[config.mk]
export PLATFORM = ihp-sg13g2
export DESIGN_NAME = wb_sequencer
export DESIGN_NICKNAME = d
export VERILOG_FILES = /design/src/rtl/wb_sequencer_pkg.sv /design/src/rtl/wb_seq_counter.sv /design/src/rtl/wb_sequencer.sv
export SDC_FILE = /design/constraint.sdc
export NUM_CORES = 1
export LEC_CHECK = 0
export BUFFER_PORTS_ARGS = -buffer_cell sg13g2_buf_2
export CAP_MARGIN = 20
export CORE_AREA = 25 25 88 91
export CTS_BUF_LIST = sg13g2_buf_8
export CTS_CLUSTER_DIAMETER = 200
export CTS_CLUSTER_SIZE = 4
export DETAILED_ROUTE_END_ITERATION = 8
export DIE_AREA = 0 0 113 116
export GPL_ROUTABILITY_DRIVEN = 1
export GPL_TIMING_DRIVEN = 0
export PLACE_DENSITY = 0.76
export SLEW_MARGIN = 20
export SYNTH_ARGS = -nofsm -noshare
export SYNTH_HDL_FRONTEND = slang
export SYNTH_SLANG_ARGS = --single-unit
[constraint.sdc]
create_clock -name clk -period 2.28 [get_ports clk]
set_input_delay 0.342 -clock clk [delete_from_list [all_inputs] [get_ports clk]]
set_output_delay 0.342 -clock clk [all_outputs]
set_load 0.03 [all_outputs]
[src/rtl/wb_sequencer_pkg.sv]
// Shared definitions for the writeback sequencer: op_type encodings,
// FSM state encodings and the register-address width.
package wb_sequencer_pkg;

  localparam int unsigned REG_AW     = 5;
  localparam int unsigned EXEC_CNT_W = 4;

  typedef enum logic [1:0] {
    OP_ALU   = 2'b00,
    OP_LOAD  = 2'b01,
    OP_STORE = 2'b10,
    OP_NOP   = 2'b11
  } op_t;

  typedef enum logic [2:0] {
    ST_IDLE,
    ST_EXEC,
    ST_MEM,
    ST_WB,
    ST_DONE
  } state_t;

  function automatic logic is_mem_op(input op_t op);
    return (op == OP_LOAD) || (op == OP_STORE);
  endfunction

endpackage

[src/rtl/wb_seq_counter.sv]
// Loadable down-counter with a zero flag. Load wins over decrement and the
// count saturates at zero.
module wb_seq_counter #(
  parameter int unsigned W = 4
) (
  input  logic         clk,
  input  logic         rst_n,
  input  logic         load,
  input  logic [W-1:0] load_val,
  input  logic         dec,
  output logic [W-1:0] count,
  output logic         zero
);

  // Count register: load, else decrement toward zero.
  always_ff @(posedge clk or negedge rst_n) begin
    if (!rst_n) begin
      count <= '0;
    end else if (load) begin
      count <= load_val;
    end else if (dec && (count != '0)) begin
      count <= count - W'(1);
    end
  end

  assign zero = (count == '0);

endmodule

[src/rtl/wb_sequencer.sv]
// Instruction sequencer: IDLE -> EXEC -> (MEM) -> (WB) -> DONE.
// All outputs are registered and derived from the next state.
// Optional feature macro: WB_SEQ_TIMEOUT_EN enables the memory-wait
// watchdog (MEM_TIMEOUT cycles) and the sticky err flag.
module wb_sequencer
  import wb_sequencer_pkg::*;
#(
  parameter int unsigned ALU_LAT     = 2,
  parameter int unsigned MEM_TIMEOUT = 16
) (
  input  logic              clk,
  input  logic              rst_n,
  input  logic              start,
  input  logic [1:0]        op_type,
  input  logic [REG_AW-1:0] rd_addr,
  input  logic              mem_ready,
  output logic              busy,
  output logic              ld_reg_ALU,
  output logic              mem_req,
  output logic              mem_we,
  output logic              ld_reg_mem,
  output logic              sel_dat,
  output logic              rf_we,
  output logic [REG_AW-1:0] rf_waddr,
  output logic              done,
  output logic              err
);

  state_t              state_q, state_d;
  op_t                 op_q, op_d;
  logic [REG_AW-1:0]   rd_q, rd_d;
  logic                accept;
  logic                exec_zero;
  logic [EXEC_CNT_W-1:0] exec_count;
  logic                tmo_expire;

  logic                busy_d, ld_alu_d, mem_req_d, mem_we_d, ld_mem_d;
  logic                sel_d, rf_we_d, done_d;
  logic [REG_AW-1:0]   waddr_d;

  assign accept = (state_q == ST_IDLE) && start;

  wb_seq_counter #(.W(EXEC_CNT_W)) u_exec_cnt (
    .clk      (clk),
    .rst_n    (rst_n),
    .load     (accept),
    .load_val (EXEC_CNT_W'(ALU_LAT - 1)),
    .dec      (state_q == ST_EXEC),
    .count    (exec_count),
    .zero     (exec_zero)
  );

`ifdef WB_SEQ_TIMEOUT_EN
  localparam int unsigned TMO_W = $clog2(MEM_TIMEOUT) + 1;

  logic             mem_enter;
  logic             tmo_zero;
  logic [TMO_W-1:0] tmo_cnt_unused;

  assign mem_enter = (state_q == ST_EXEC) && exec_zero && is_mem_op(op_q);

  wb_seq_counter #(.W(TMO_W)) u_tmo_cnt (
    .clk      (clk),
    .rst_n    (rst_n),
    .load     (mem_enter),
    .load_val (TMO_W'(MEM_TIMEOUT - 1)),
    .dec      (state_q == ST_MEM),
    .count    (tmo_cnt_unused),
    .zero     (tmo_zero)
  );

  // mem_ready in the expiry cycle takes priority, so no timeout then.
  assign tmo_expire = (state_q == ST_MEM) && !mem_ready && tmo_zero;

  // Sticky timeout flag, cleared by the next accepted start.
  always_ff @(posedge clk or negedge rst_n) begin
    if (!rst_n) begin
      err <= 1'b0;
    end else if (accept) begin
      err <= 1'b0;
    end else if (tmo_expire) begin
      err <= 1'b1;
    end
  end
`else
  localparam int unsigned MEM_TIMEOUT_UNUSED = MEM_TIMEOUT;

  assign tmo_expire = 1'b0;
  assign err        = 1'b0;
`endif

  // Next-state and captured-instruction logic.
  always_comb begin
    state_d = state_q;
    op_d    = op_q;
    rd_d    = rd_q;
    case (state_q)
      ST_IDLE: begin
        if (start) begin
          op_d    = op_t'(op_type);
          rd_d    = rd_addr;
          state_d = (op_t'(op_type) == OP_NOP) ? ST_DONE : ST_EXEC;
        end
      end
      ST_EXEC: begin
        if (exec_zero) begin
          state_d = is_mem_op(op_q) ? ST_MEM : ST_WB;
        end
      end
      ST_MEM: begin
        if (mem_ready) begin
          state_d = (op_q == OP_LOAD) ? ST_WB : ST_DONE;
        end else if (tmo_expire) begin
          state_d = ST_DONE;
        end
      end
      ST_WB:   state_d = ST_DONE;
      ST_DONE: state_d = ST_IDLE;
      default: state_d = ST_IDLE;
    endcase
  end

  // Output values for the coming cycle, computed from the next state.
  always_comb begin
    busy_d    = (state_d != ST_IDLE);
    // Last EXEC cycle is next: either a one-cycle EXEC just starting, or one
    // count remaining in the current EXEC.
    ld_alu_d  = (accept && (op_t'(op_type) != OP_NOP) && (ALU_LAT == 1)) ||
                ((state_q == ST_EXEC) && (exec_count == EXEC_CNT_W'(1)));
    mem_req_d = (state_d == ST_MEM);
    mem_we_d  = (state_d == ST_MEM) && (op_q == OP_STORE);
    ld_mem_d  = (state_q == ST_MEM) && mem_ready && (op_q == OP_LOAD);
    sel_d     = sel_dat;
    rf_we_d   = 1'b0;
    waddr_d   = '0;
    if (state_d == ST_WB) begin
      sel_d   = (op_q == OP_LOAD);
      rf_we_d = (rd_q != '0);
      waddr_d = rd_q;
    end
    done_d    = (state_d == ST_DONE);
  end

  // State and captured-instruction registers.
  always_ff @(posedge clk or negedge rst_n) begin
    if (!rst_n) begin
      state_q <= ST_IDLE;
      op_q    <= OP_ALU;
      rd_q    <= '0;
    end else begin
      state_q <= state_d;
      op_q    <= op_d;
      rd_q    <= rd_d;
    end
  end

  // Registered outputs.
  always_ff @(posedge clk or negedge rst_n) begin
    if (!rst_n) begin
      busy       <= 1'b0;
      ld_reg_ALU <= 1'b0;
      mem_req    <= 1'b0;
      mem_we     <= 1'b0;
      ld_reg_mem <= 1'b0;
      sel_dat    <= 1'b0;
      rf_we      <= 1'b0;
      rf_waddr   <= '0;
      done       <= 1'b0;
    end else begin
      busy       <= busy_d;
      ld_reg_ALU <= ld_alu_d;
      mem_req    <= mem_req_d;
      mem_we     <= mem_we_d;
      ld_reg_mem <= ld_mem_d;
      sel_dat    <= sel_d;
      rf_we      <= rf_we_d;
      rf_waddr   <= waddr_d;
      done       <= done_d;
    end
  end

endmodule

==> impl_metrics.tcl, run 1 <==
set metrics [dict create \
    status "finished, final reports clean" \
    synth_top_area_share 0.628 \
    wire_per_inst_um 24.4 \
    core_area_mm2 0.00401 \
    nets 146 \
    dpl_cell_area_mm2 0.00227 \
    drv_slew 0 \
    combPwrFrac 0.229 \
    synth_compound_area_frac 0.0698 \
    postCtsSetupBuffers 0 \
    synth_comb_area_leader "simple AND/OR/NAND/NOR gates" \
    synthMuxAreaShare 0.0716 \
    cts_tree "done" \
    grt_start_max_net_pins 9 \
    skew_ps 3.17 \
    worstPathMaxFanout 8 \
    avgSynthCellArea_um2 20.3 \
    clk_path_buf_depth 2 \
    rsz0062_at_grt "no" \
    wl_mm 3.29 \
    taps 0 \
    synth-simple-area-share 0.173 \
    syn_nets 111 \
    ios 25 \
    fin_tns_setup_ps 0 \
    worst-setup-path-type "register to register" \
    ys_top_cells_by_count "dfrbpq_1, inv_1, a21oi_1" \
    r2r-end "rd_q[1]" \
    p_leak_nw 114 \
    cts_sinks 26 \
    syn_inst 100 \
    internal_power_mw 1.14 \
    switching_power_mw 0.361 \
    period_share 0.478 \
    crit_end "rd_q[1]" \
    ys_seq_elements 26 \
    yosysWarnings 1 \
    final-setup-viol-count 0 \
    pwr_density_cell_mw_per_mm2 626 \
    worstSetupEndpointType "register" \
    setup_ws_ps 1190 \
    via_count 807 \
    worstHoldStart "rd_q[4]" \
    vias_per_cell 5.98 \
    maxCapViolCount 0 \
    switching_share 0.240 \
    dr.pass1.iters 4 \
    path_clk_slew_ps 30 \
    final_core_utilization 0.599 \
    grt_pass1_wl_mm 5.10 \
    total_power_mw 1.50 \
    cts_buffers 5 \
    ant_nets 0 \
    place_ws_ps 1060 \
    rr_startpoint "done" \
    insertedDiodeCount 0 \
    worstMarginPinSlew_ps 305 \
    hpwl_mm 2.64 \
    drt_iter0_drc 90 \
    grt_overflow 0 \
    cts_hold_buf 0 \
    drive_above_1_share 0.252 \
    synthesis.area_mm2 0.00203 \
    final.min_clock_period_ps 1090 \
    critPathRequiredTime_ps 2300 \
    grt_pass1_vias 794 \
    ys_types 28 \
    stdcell_count 135 \
    critical_path.startpoint "done" \
    yosysSeqAreaShare 0.628 \
    die-width_um 113 \
    grt_usage 0.0364 \
    clk_latency_ps 140 \
    yosysTopAreaCell "dfrbpq_1" \
    antenna_found_initial 0 \
    clock_power_share 0.179 \
    num_rows 17 \
    clock.fmax_mhz 917 \
    dpl.cell_count 128 \
    final_area_mm2 0.00240 \
    ys.flop_type "dfrbpq_1" \
    die_area_mm2 0.0131 \
    portBuffers 23 \
    cp_data_arrival_time_ps 1110 \
    htreeDepth 2 \
    gp_congestion 0.494 \
    p_seq_frac 0.592 \
    min_path_type "register to register" \
    reg2regPathDepth 5 \
    ctsResizeCount 0 \
    drc_errors 0 \
    slew_headroom 0.878 \
    crit_path_start_kind "register" \
    ir_drop_mv 3.54 \
    hold_viol_final 0 \
    synth_area_leaders "dfrbpq_1, mux2_1, a21oi_1" \
    synth_xor_area_frac 0.00716 \
    drv_fanout 0 \
    synth_most_common_cell "dfrbpq_1" \
    root_buffer "buf_8" \
    start_util 0.506 \
    die_y_um 116 \
    r2r_setup_slack_ps 1190 \
    syn_to_final_growth_pct 18.4 \
    whs_ps 279 \
]
==> flip-flops by register name, indices dropped and copies added, names as in the netlist <==
register and flops:
ld_reg_ALU 1, busy 1, op_q 2, u_exec_cnt.count 4
rd_q 5, rf_we 1, mem_we 1, ld_reg_mem 1
state_q 2, done 1, rf_waddr 5, mem_req 1
sel_dat 1
==> cell type report <==
| class | count | area, µm² |
|---|---|---|
| Fill cell | 210 | 1610 |
| Sequential cell | 26 | 1270 |
| Multi-Input combinational cell | 58 | 651 |
| Timing Repair Buffer | 28 | 245 |
| Clock buffer | 5 | 118 |
| Inverter | 12 | 65.3 |
| Buffer | 3 | 30.8 |
| Clock inverter | 2 | 10.9 |
| Tie cell | 1 | 7.26 |
==> power groups by stage <==
stage / Combinational, mW / Clock (mW) / Sequential [mW]
after floorplan: 0.195 / 0 / 0.931
after global placement: 0.331 / 0 / 0.892
after detailed placement: 0.347 / 0 / 0.895
after CTS: 0.349 / 0.273 / 0.890
after global routing: 0.380 / 0.290 / 0.902
final: 0.344 / 0.269 / 0.890
==> critical path, cell delays in order, from the launching register on <==
cell and delay [ps]:
dfrbpq_1 250, nor2_1 160, nand3_1 110, buf_2 110, buf_1 180, mux2_1 170
==> worst min-delay path by stage <==
stage | depth (start not counted) | to | slack, ps
2_1_floorplan | 2 | rf_waddr[4] | 260
3_3_place_gp | 2 | rf_waddr[2] | 270
3_5_place_dp | 2 | rf_waddr[4] | 270
4_1_cts | 2 | rf_waddr[4] | 280
5_1_grt | 2 | rf_waddr[1] | 300
6_report | 2 | rf_waddr[4] | 280
==> cell usage in the layout, fill, tap and decap left out <==
cell type	netlist	routed
buf_1	1	6
a21o_1	1	1
xor2_1	1	1
or3_2	1	1
nand3_1	2	2
or2_1	1	1
a21oi_1	11	11
nor2b_1	1	1
tielo	1	1
mux2_1	8	8
and3_1	1	1
nor4_1	3	3
inv_1	12	14
buf_2	1	24
o21ai_1	2	2
nand2_1	4	4
buf_8	0	5
nand2b_1	4	4
nand4_1	2	2
or3_1	1	1
a22oi_1	1	1
nor4_2	2	2
buf_4	1	1
nor2_1	6	6
and2_1	1	1
and4_2	1	1
dfrbpq_1	26	26
or4_1	1	1
nor3_1	3	3
==> cells by family after synthesis <==
| family | Yosys count |
|---|---|
| AOI/OAI and AO/OA | 15 |
| muxes | 8 |
| xor gates and xnor gates | 1 |
| DFF | 26 |
| and+or+nand+nor | 34 |
| other | 1 |
| buffers and inverters | 15 |
==> per-layer routing <==
metal / up-vias / track usage / routed length (µm)
Metal1: 430 / - / -
Metal2: 356 / 0.101 / 1980
Metal3: 21 / 0.0479 / 1230
Metal4: 0 / 0.00246 / 85
Metal5: - / 0 / 0
Power figures use the tool's default switching activity.
==> inputs of run 2 (changes only) <==
--- a/config.mk
+++ b/config.mk
@@ -7,12 +7,12 @@
 export LEC_CHECK = 0
 export BUFFER_PORTS_ARGS = -buffer_cell sg13g2_buf_2
 export CAP_MARGIN = 20
-export CORE_AREA = 25 25 88 91
+export CORE_MARGIN = 25
+export CORE_UTILIZATION = 49
 export CTS_BUF_LIST = sg13g2_buf_8
 export CTS_CLUSTER_DIAMETER = 200
 export CTS_CLUSTER_SIZE = 4
 export DETAILED_ROUTE_END_ITERATION = 8
-export DIE_AREA = 0 0 113 116
 export GPL_ROUTABILITY_DRIVEN = 1
 export GPL_TIMING_DRIVEN = 0
 export PLACE_DENSITY = 0.76
==> constraint.sdc (replaced) <==
create_clock -name clk -period 0.9 [get_ports clk]
set_input_delay 0.135 -clock clk [delete_from_list [all_inputs] [get_ports clk]]
set_output_delay 0.135 -clock clk [all_outputs]
set_load 0.03 [all_outputs]
==> run 2 against run 1 <==
- largest cell class unchanged
- sequential power grew to 2.5 times the previous value
- total power grew to 2.7 times the previous value
- final cell count is 14% higher
- combinational power grew to 3.1 times the previous value
- flip-flop and latch count stayed put
- the flow now finishes with violations (negative setup slack)
- die area is 0.26% lower
- first-iteration DRC count is 31% lower
- critical path type unchanged
- global-route usage is 0.13 points higher
- critical endpoint is now rf_we
- clock power grew to 2.5 times the previous value
- register-to-register slack worse by 1200 ps
- sequential share of layout area is 3.4 points lower
- fmax is 17% higher
==> impl_metrics.tcl, run 2 (same netlist as run 1, synthesis figures left out) <==
set metrics [dict create \
    ant_nets 0 \
    rr_startpoint "op_q[1]" \
    die-width_um 114 \
    clock.fmax_mhz 1070 \
    vias_per_cell 5.76 \
    holdPathEnd "rd_q[2]" \
    grt_pass1_vias 836 \
    final_cell_mix "buf_2, buf_1, dfrbpq_1" \
    critPathRequiredTime_ps 920 \
    root_buffer "buf_8" \
    nets 165 \
    cp_data_arrival_time_ps 950 \
    dpl.cell_count 128 \
    setup_ws_ps -33.6 \
    die_y_um 114 \
    clk_latency_ps 140 \
    critPathMaxStageDelay_ps 220 \
    clk_path_buf_depth 2 \
    slew_headroom 0.909 \
    crit_path_start_kind "register" \
    grt_usage 0.0377 \
    ios 25 \
    reg_top3 "rd_q x5, rf_waddr x5, u_exec_cnt.count x4" \
    hold_viol_final 0 \
    grt_start_max_net_pins 9 \
    crit_slowest_cell "dfrbpq_1" \
    portBuffers 23 \
    drv_fanout 0 \
    r2r-end "rf_we" \
    path_clk_slew_ps 30 \
    pwr_density_cell_mw_per_mm2 1550 \
    whs_ps 188 \
    htreeDepth 2 \
    worst-setup-path-type "register to register" \
    gp_congestion 0.457 \
    total_power_mw 4.02 \
    wl_mm 3.68 \
    cts_buffers 5 \
    hpwl_mm 2.56 \
    dr.pass1.iters 4 \
    grt_overflow 0 \
    die_area_mm2 0.0131 \
    ir_drop_mv 11.2 \
    violations "negative setup slack" \
    drc_errors 0 \
    final_common_cell "buf_2" \
    path_delay_family "flip-flops" \
    drt_iter0_drc 62 \
    maxCapViolCount 0 \
    syn_to_final_growth_pct 27.9 \
    worstHoldStart "rd_addr[2]" \
    via_count 887 \
    period_share 1.04 \
    p_leak_nw 96.4 \
    min_path_cells 2 \
    skew_ps 2.10 \
    worst-path-buf-inv 1 \
    start_util 0.525 \
    status "finished with violations" \
    final.min_clock_period_ps 934 \
    drive_above_1_share 0.318 \
    worstPathMaxFanout 6 \
    num_rows 16 \
    drv_slew 0 \
    stdcell_count 154 \
    r2r_setup_slack_ps -30 \
    final_area_mm2 0.00259 \
    reg2regPathDepth 5 \
    worstMarginPinSlew_ps 229 \
    wire_per_inst_um 23.9 \
    cts_tree "done" \
    dpl_cell_area_mm2 0.00228 \
    insertedDiodeCount 0 \
    fin_tns_setup_ps -184 \
    antenna_found_initial 0 \
    taps 0 \
    crit_chain "xor2_1 > nor2_1 > o21ai_1 > buf_2 > a22oi_1" \
    cts_sinks 26 \
    grt_pass1_wl_mm 5.26 \
    rsz0062_at_grt "yes" \
    min_path_type "input port to register" \
    worstSetupEndpointType "register" \
    final-setup-viol-count 8 \
    core_area_mm2 0.00386 \
]
## run 2: changes by cell type in the layout (fill, tap and decap cells not counted)
| cell | previous run | this run |
|---|---|---|
| inv_1 | 14 | 12 |
| nor2_1 | 6 | 4 |
| nor4_1 | 3 | 2 |
| nor4_2 | 2 | 3 |
| buf_8 | 5 | 6 |
| dfrbpq_1 | 26 | 19 |
| buf_1 | 6 | 22 |
| dfrbpq_2 | 0 | 7 |
| nor2_2 | 0 | 2 |
| buf_2 | 24 | 26 |
| inv_2 | 0 | 2 |
## run 2: cell type report
cell class	instances	area [µm²]
clock buffers	5	118
clock inverters	2	10.9
inverters	12	68.9
flip-flops and latches	26	1290
multi-input cells	58	670
plain buffers	3	30.8
fillers	185	1270
repair buffers	47	403
tie cells	1	7.26
## run 2: power by group
| group | switching (mW) | internal, mW |
|---|---|---|
| Sequential | 0.177 | 2.09 |
| Clock | 0.258 | 0.416 |
| Combinational | 0.558 | 0.520 |
## run 2: per-stage QoR
stage / worst slack (ps) / util
after floorplan: 3.83 / -
after global placement: -101 / 0.581
after detailed placement: -111 / 0.590
after CTS: 7.62 / 0.645
after global routing: -88.5 / 0.672
final: -33.6 / 0.672
## run 2: worst max path at each step
stage,slack [ps],to,startpoint,depth (start not counted)
final,-30,rf_we,op_q[1],5
after global placement,-100,sel_dat,state_q[0],4
after detailed placement,-110,rf_we,rst_n,4
after floorplan,4,sel_dat,state_q[0],4
after CTS,8,rd_q[0],done,5
after global routing,-90,rf_we,op_q[1],5
## run 2: what timing repair did
action                                  4_1_cts  5_1_grt
setup buffers                                 7       12
gates resized for setup                       9        5
endpoints found under the setup margin       18       25
endpoints found under the hold margin         0        0
pin swaps                                     6        7
hold buffers                                  0        0
## run 2: metal layers
metal   global-route usage  routed length [µm]
Metal2               0.103                2180
Metal3              0.0542                1410
Metal4                   0                  92
Metal5                   0                   0
==> inputs of run 3 (changes only) <==
--- a/config.mk
+++ b/config.mk
@@ -7,16 +7,16 @@
 export LEC_CHECK = 0
 export BUFFER_PORTS_ARGS = -buffer_cell sg13g2_buf_2
 export CAP_MARGIN = 20
-export CORE_MARGIN = 25
-export CORE_UTILIZATION = 49
+export CORE_AREA = 25 25 88 91
 export CTS_BUF_LIST = sg13g2_buf_8
 export CTS_CLUSTER_DIAMETER = 200
 export CTS_CLUSTER_SIZE = 4
 export DETAILED_ROUTE_END_ITERATION = 8
+export DIE_AREA = 0 0 113 116
 export GPL_ROUTABILITY_DRIVEN = 1
 export GPL_TIMING_DRIVEN = 0
 export PLACE_DENSITY = 0.76
-export SLEW_MARGIN = 20
+export SKIP_CTS_REPAIR_TIMING = 1
 export SYNTH_ARGS = -nofsm -noshare
 export SYNTH_HDL_FRONTEND = slang
 export SYNTH_SLANG_ARGS = --single-unit
==> constraint.sdc (replaced) <==
create_clock -name clk -period 1.16 [get_ports clk]
set_input_delay 0.174 -clock clk [delete_from_list [all_inputs] [get_ports clk]]
set_output_delay 0.174 -clock clk [all_outputs]
set_load 0.03 [all_outputs]
==> run 3 against run 2 <==
- the flow now finishes without violations
- fmax down 9.1%
- cell area down 7.3%
- count of clock-buffer cells in the layout unchanged
- utilization down 7.2 points
- clock power down 22%
- global-route usage down 0.13 points
- via count down 8.7%
- register-to-register slack better by 170 ps
- sequential power down 23%
- combinational power down 37%
- critical path type unchanged
- critical endpoint is now sel_dat
- largest power group unchanged
==> impl_metrics.tcl, run 3 (same netlist as run 1, synthesis figures left out) <==
set metrics [dict create \
    clk_path_buf_depth 2 \
    worstPathMaxFanout 8 \
    hold_viol_final 0 \
    grt_start_max_net_pins 9 \
    stdcell_count 135 \
    num_rows 17 \
    dr.pass1.iters 4 \
    grt_pass1_wl_mm 5.10 \
    clk_latency_ps 140 \
    cts_tree "done" \
    clock.fmax_mhz 974 \
    whs_ps 225 \
    wl_mm 3.30 \
    die_area_mm2 0.0131 \
    hpwl_mm 2.64 \
    dpl.cell_count 128 \
    drt_iter0_drc 112 \
    worstSetupEndpointType "register" \
    min_path_type "input port to register" \
    dpl_cell_area_mm2 0.00227 \
    p_leak_nw 114 \
    critPathRequiredTime_ps 1180 \
    worst-setup-path-type "register to register" \
    final-setup-viol-count 0 \
    vias_per_cell 6.00 \
    insertedDiodeCount 0 \
    final_cell_mix "dfrbpq_1, buf_2, inv_1" \
    total_power_mw 2.96 \
    via_count 810 \
    drv_fanout 0 \
    cp_data_arrival_time_ps 1050 \
    crit_path_start_kind "register" \
    grt_usage 0.0364 \
    drc_errors 0 \
    wire_per_inst_um 24.4 \
    start_util 0.506 \
    maxCapViolCount 0 \
    grt_overflow 0 \
    portBuffers 23 \
    final.min_clock_period_ps 1030 \
    rsz0062_at_grt "no" \
    final_area_mm2 0.00240 \
    die_y_um 116 \
    setup_ws_ps 133 \
    cts_buffers 5 \
    pwr_density_cell_mw_per_mm2 1230 \
    skew_ps 3.08 \
    gp_congestion 0.494 \
    slew_headroom 0.877 \
    root_buffer "buf_8" \
    place_ws_ps 88.4 \
    ir_drop_mv 6.92 \
    period_share 0.885 \
    fin_tns_setup_ps 0 \
    grt_pass1_vias 794 \
    cts_sinks 26 \
    nets 146 \
    drv_slew 0 \
    antenna_found_initial 0 \
    htreeDepth 2 \
    taps 0 \
    final_core_utilization 0.600 \
    path_clk_slew_ps 30 \
    n_fill_cell 210 \
    status "finished, final reports clean" \
    final_common_cell "dfrbpq_1" \
    syn_to_final_growth_pct 18.5 \
    drive_above_1_share 0.259 \
    reg_top3 "rd_q x5, rf_waddr x5, u_exec_cnt.count x4" \
    worstMarginPinSlew_ps 308 \
    core_area_mm2 0.00401 \
    die-width_um 113 \
    ant_nets 0 \
    ios 25 \
]
==> run 3: cell types whose count changed in the layout (fill, tap and decap cells not counted), moves of 2 or more <==
cell / change
buf_1: -17
dfrbpq_1: +7
dfrbpq_2: -7
inv_1: +2
inv_2: -2
nor2_1: +2
nor2_2: -2
==> run 3: path summary, 6_finish.rpt <==
path / start / to / slack, ps / depth (start not counted)
setup / recovery: done / sel_dat / 130 / 4
hold / removal: rd_addr[3] / rd_q[3] / 220 / 2
setup reg to reg: done / sel_dat / 130 / 4
hold reg to reg: rd_q[4] / rf_waddr[4] / 280 / 2
max in group asynchronous: rst_n / ld_reg_mem / 280 / 4
min in group asynchronous: rst_n / rf_we / 350 / 2
==> run 3: final cells by class <==
type | count | area [µm²] | share of cell area
inverters | 12 | 65.3 | 0.0272
tie cells | 1 | 7.26 | 0.00302
multi-input cells | 58 | 651 | 0.271
plain buffers | 3 | 30.8 | 0.0128
clock inverters | 2 | 10.9 | 0.00453
flip-flops and latches | 26 | 1270 | 0.530
repair buffers | 28 | 247 | 0.103
clock buffers | 5 | 118 | 0.0491
==> run 3: worst max-delay path, stage by stage, from the launching register on <==
cell and delay [ps]:
dfrbpq_1 250, nor2_1 160, and3_1 180, o21ai_1 170
a21o_1 160
==> run 3: metal layers <==
layer	wire length (µm)	part of all wire	up-vias	GRT usage
Metal4	155	0.047	0	0.00246
Metal5	0	0	-	0
Metal2	1920	0.58	350	0.101
Metal1	-	-	430	-
Metal3	1220	0.37	30	0.0479
==> run 3: where the power goes <==
part / internal, mW / total (mW) / switching, mW
clock: 0.323 / 0.526 / 0.203
sequential: 1.60 / 1.75 / 0.144
combinational: 0.321 / 0.681 / 0.360
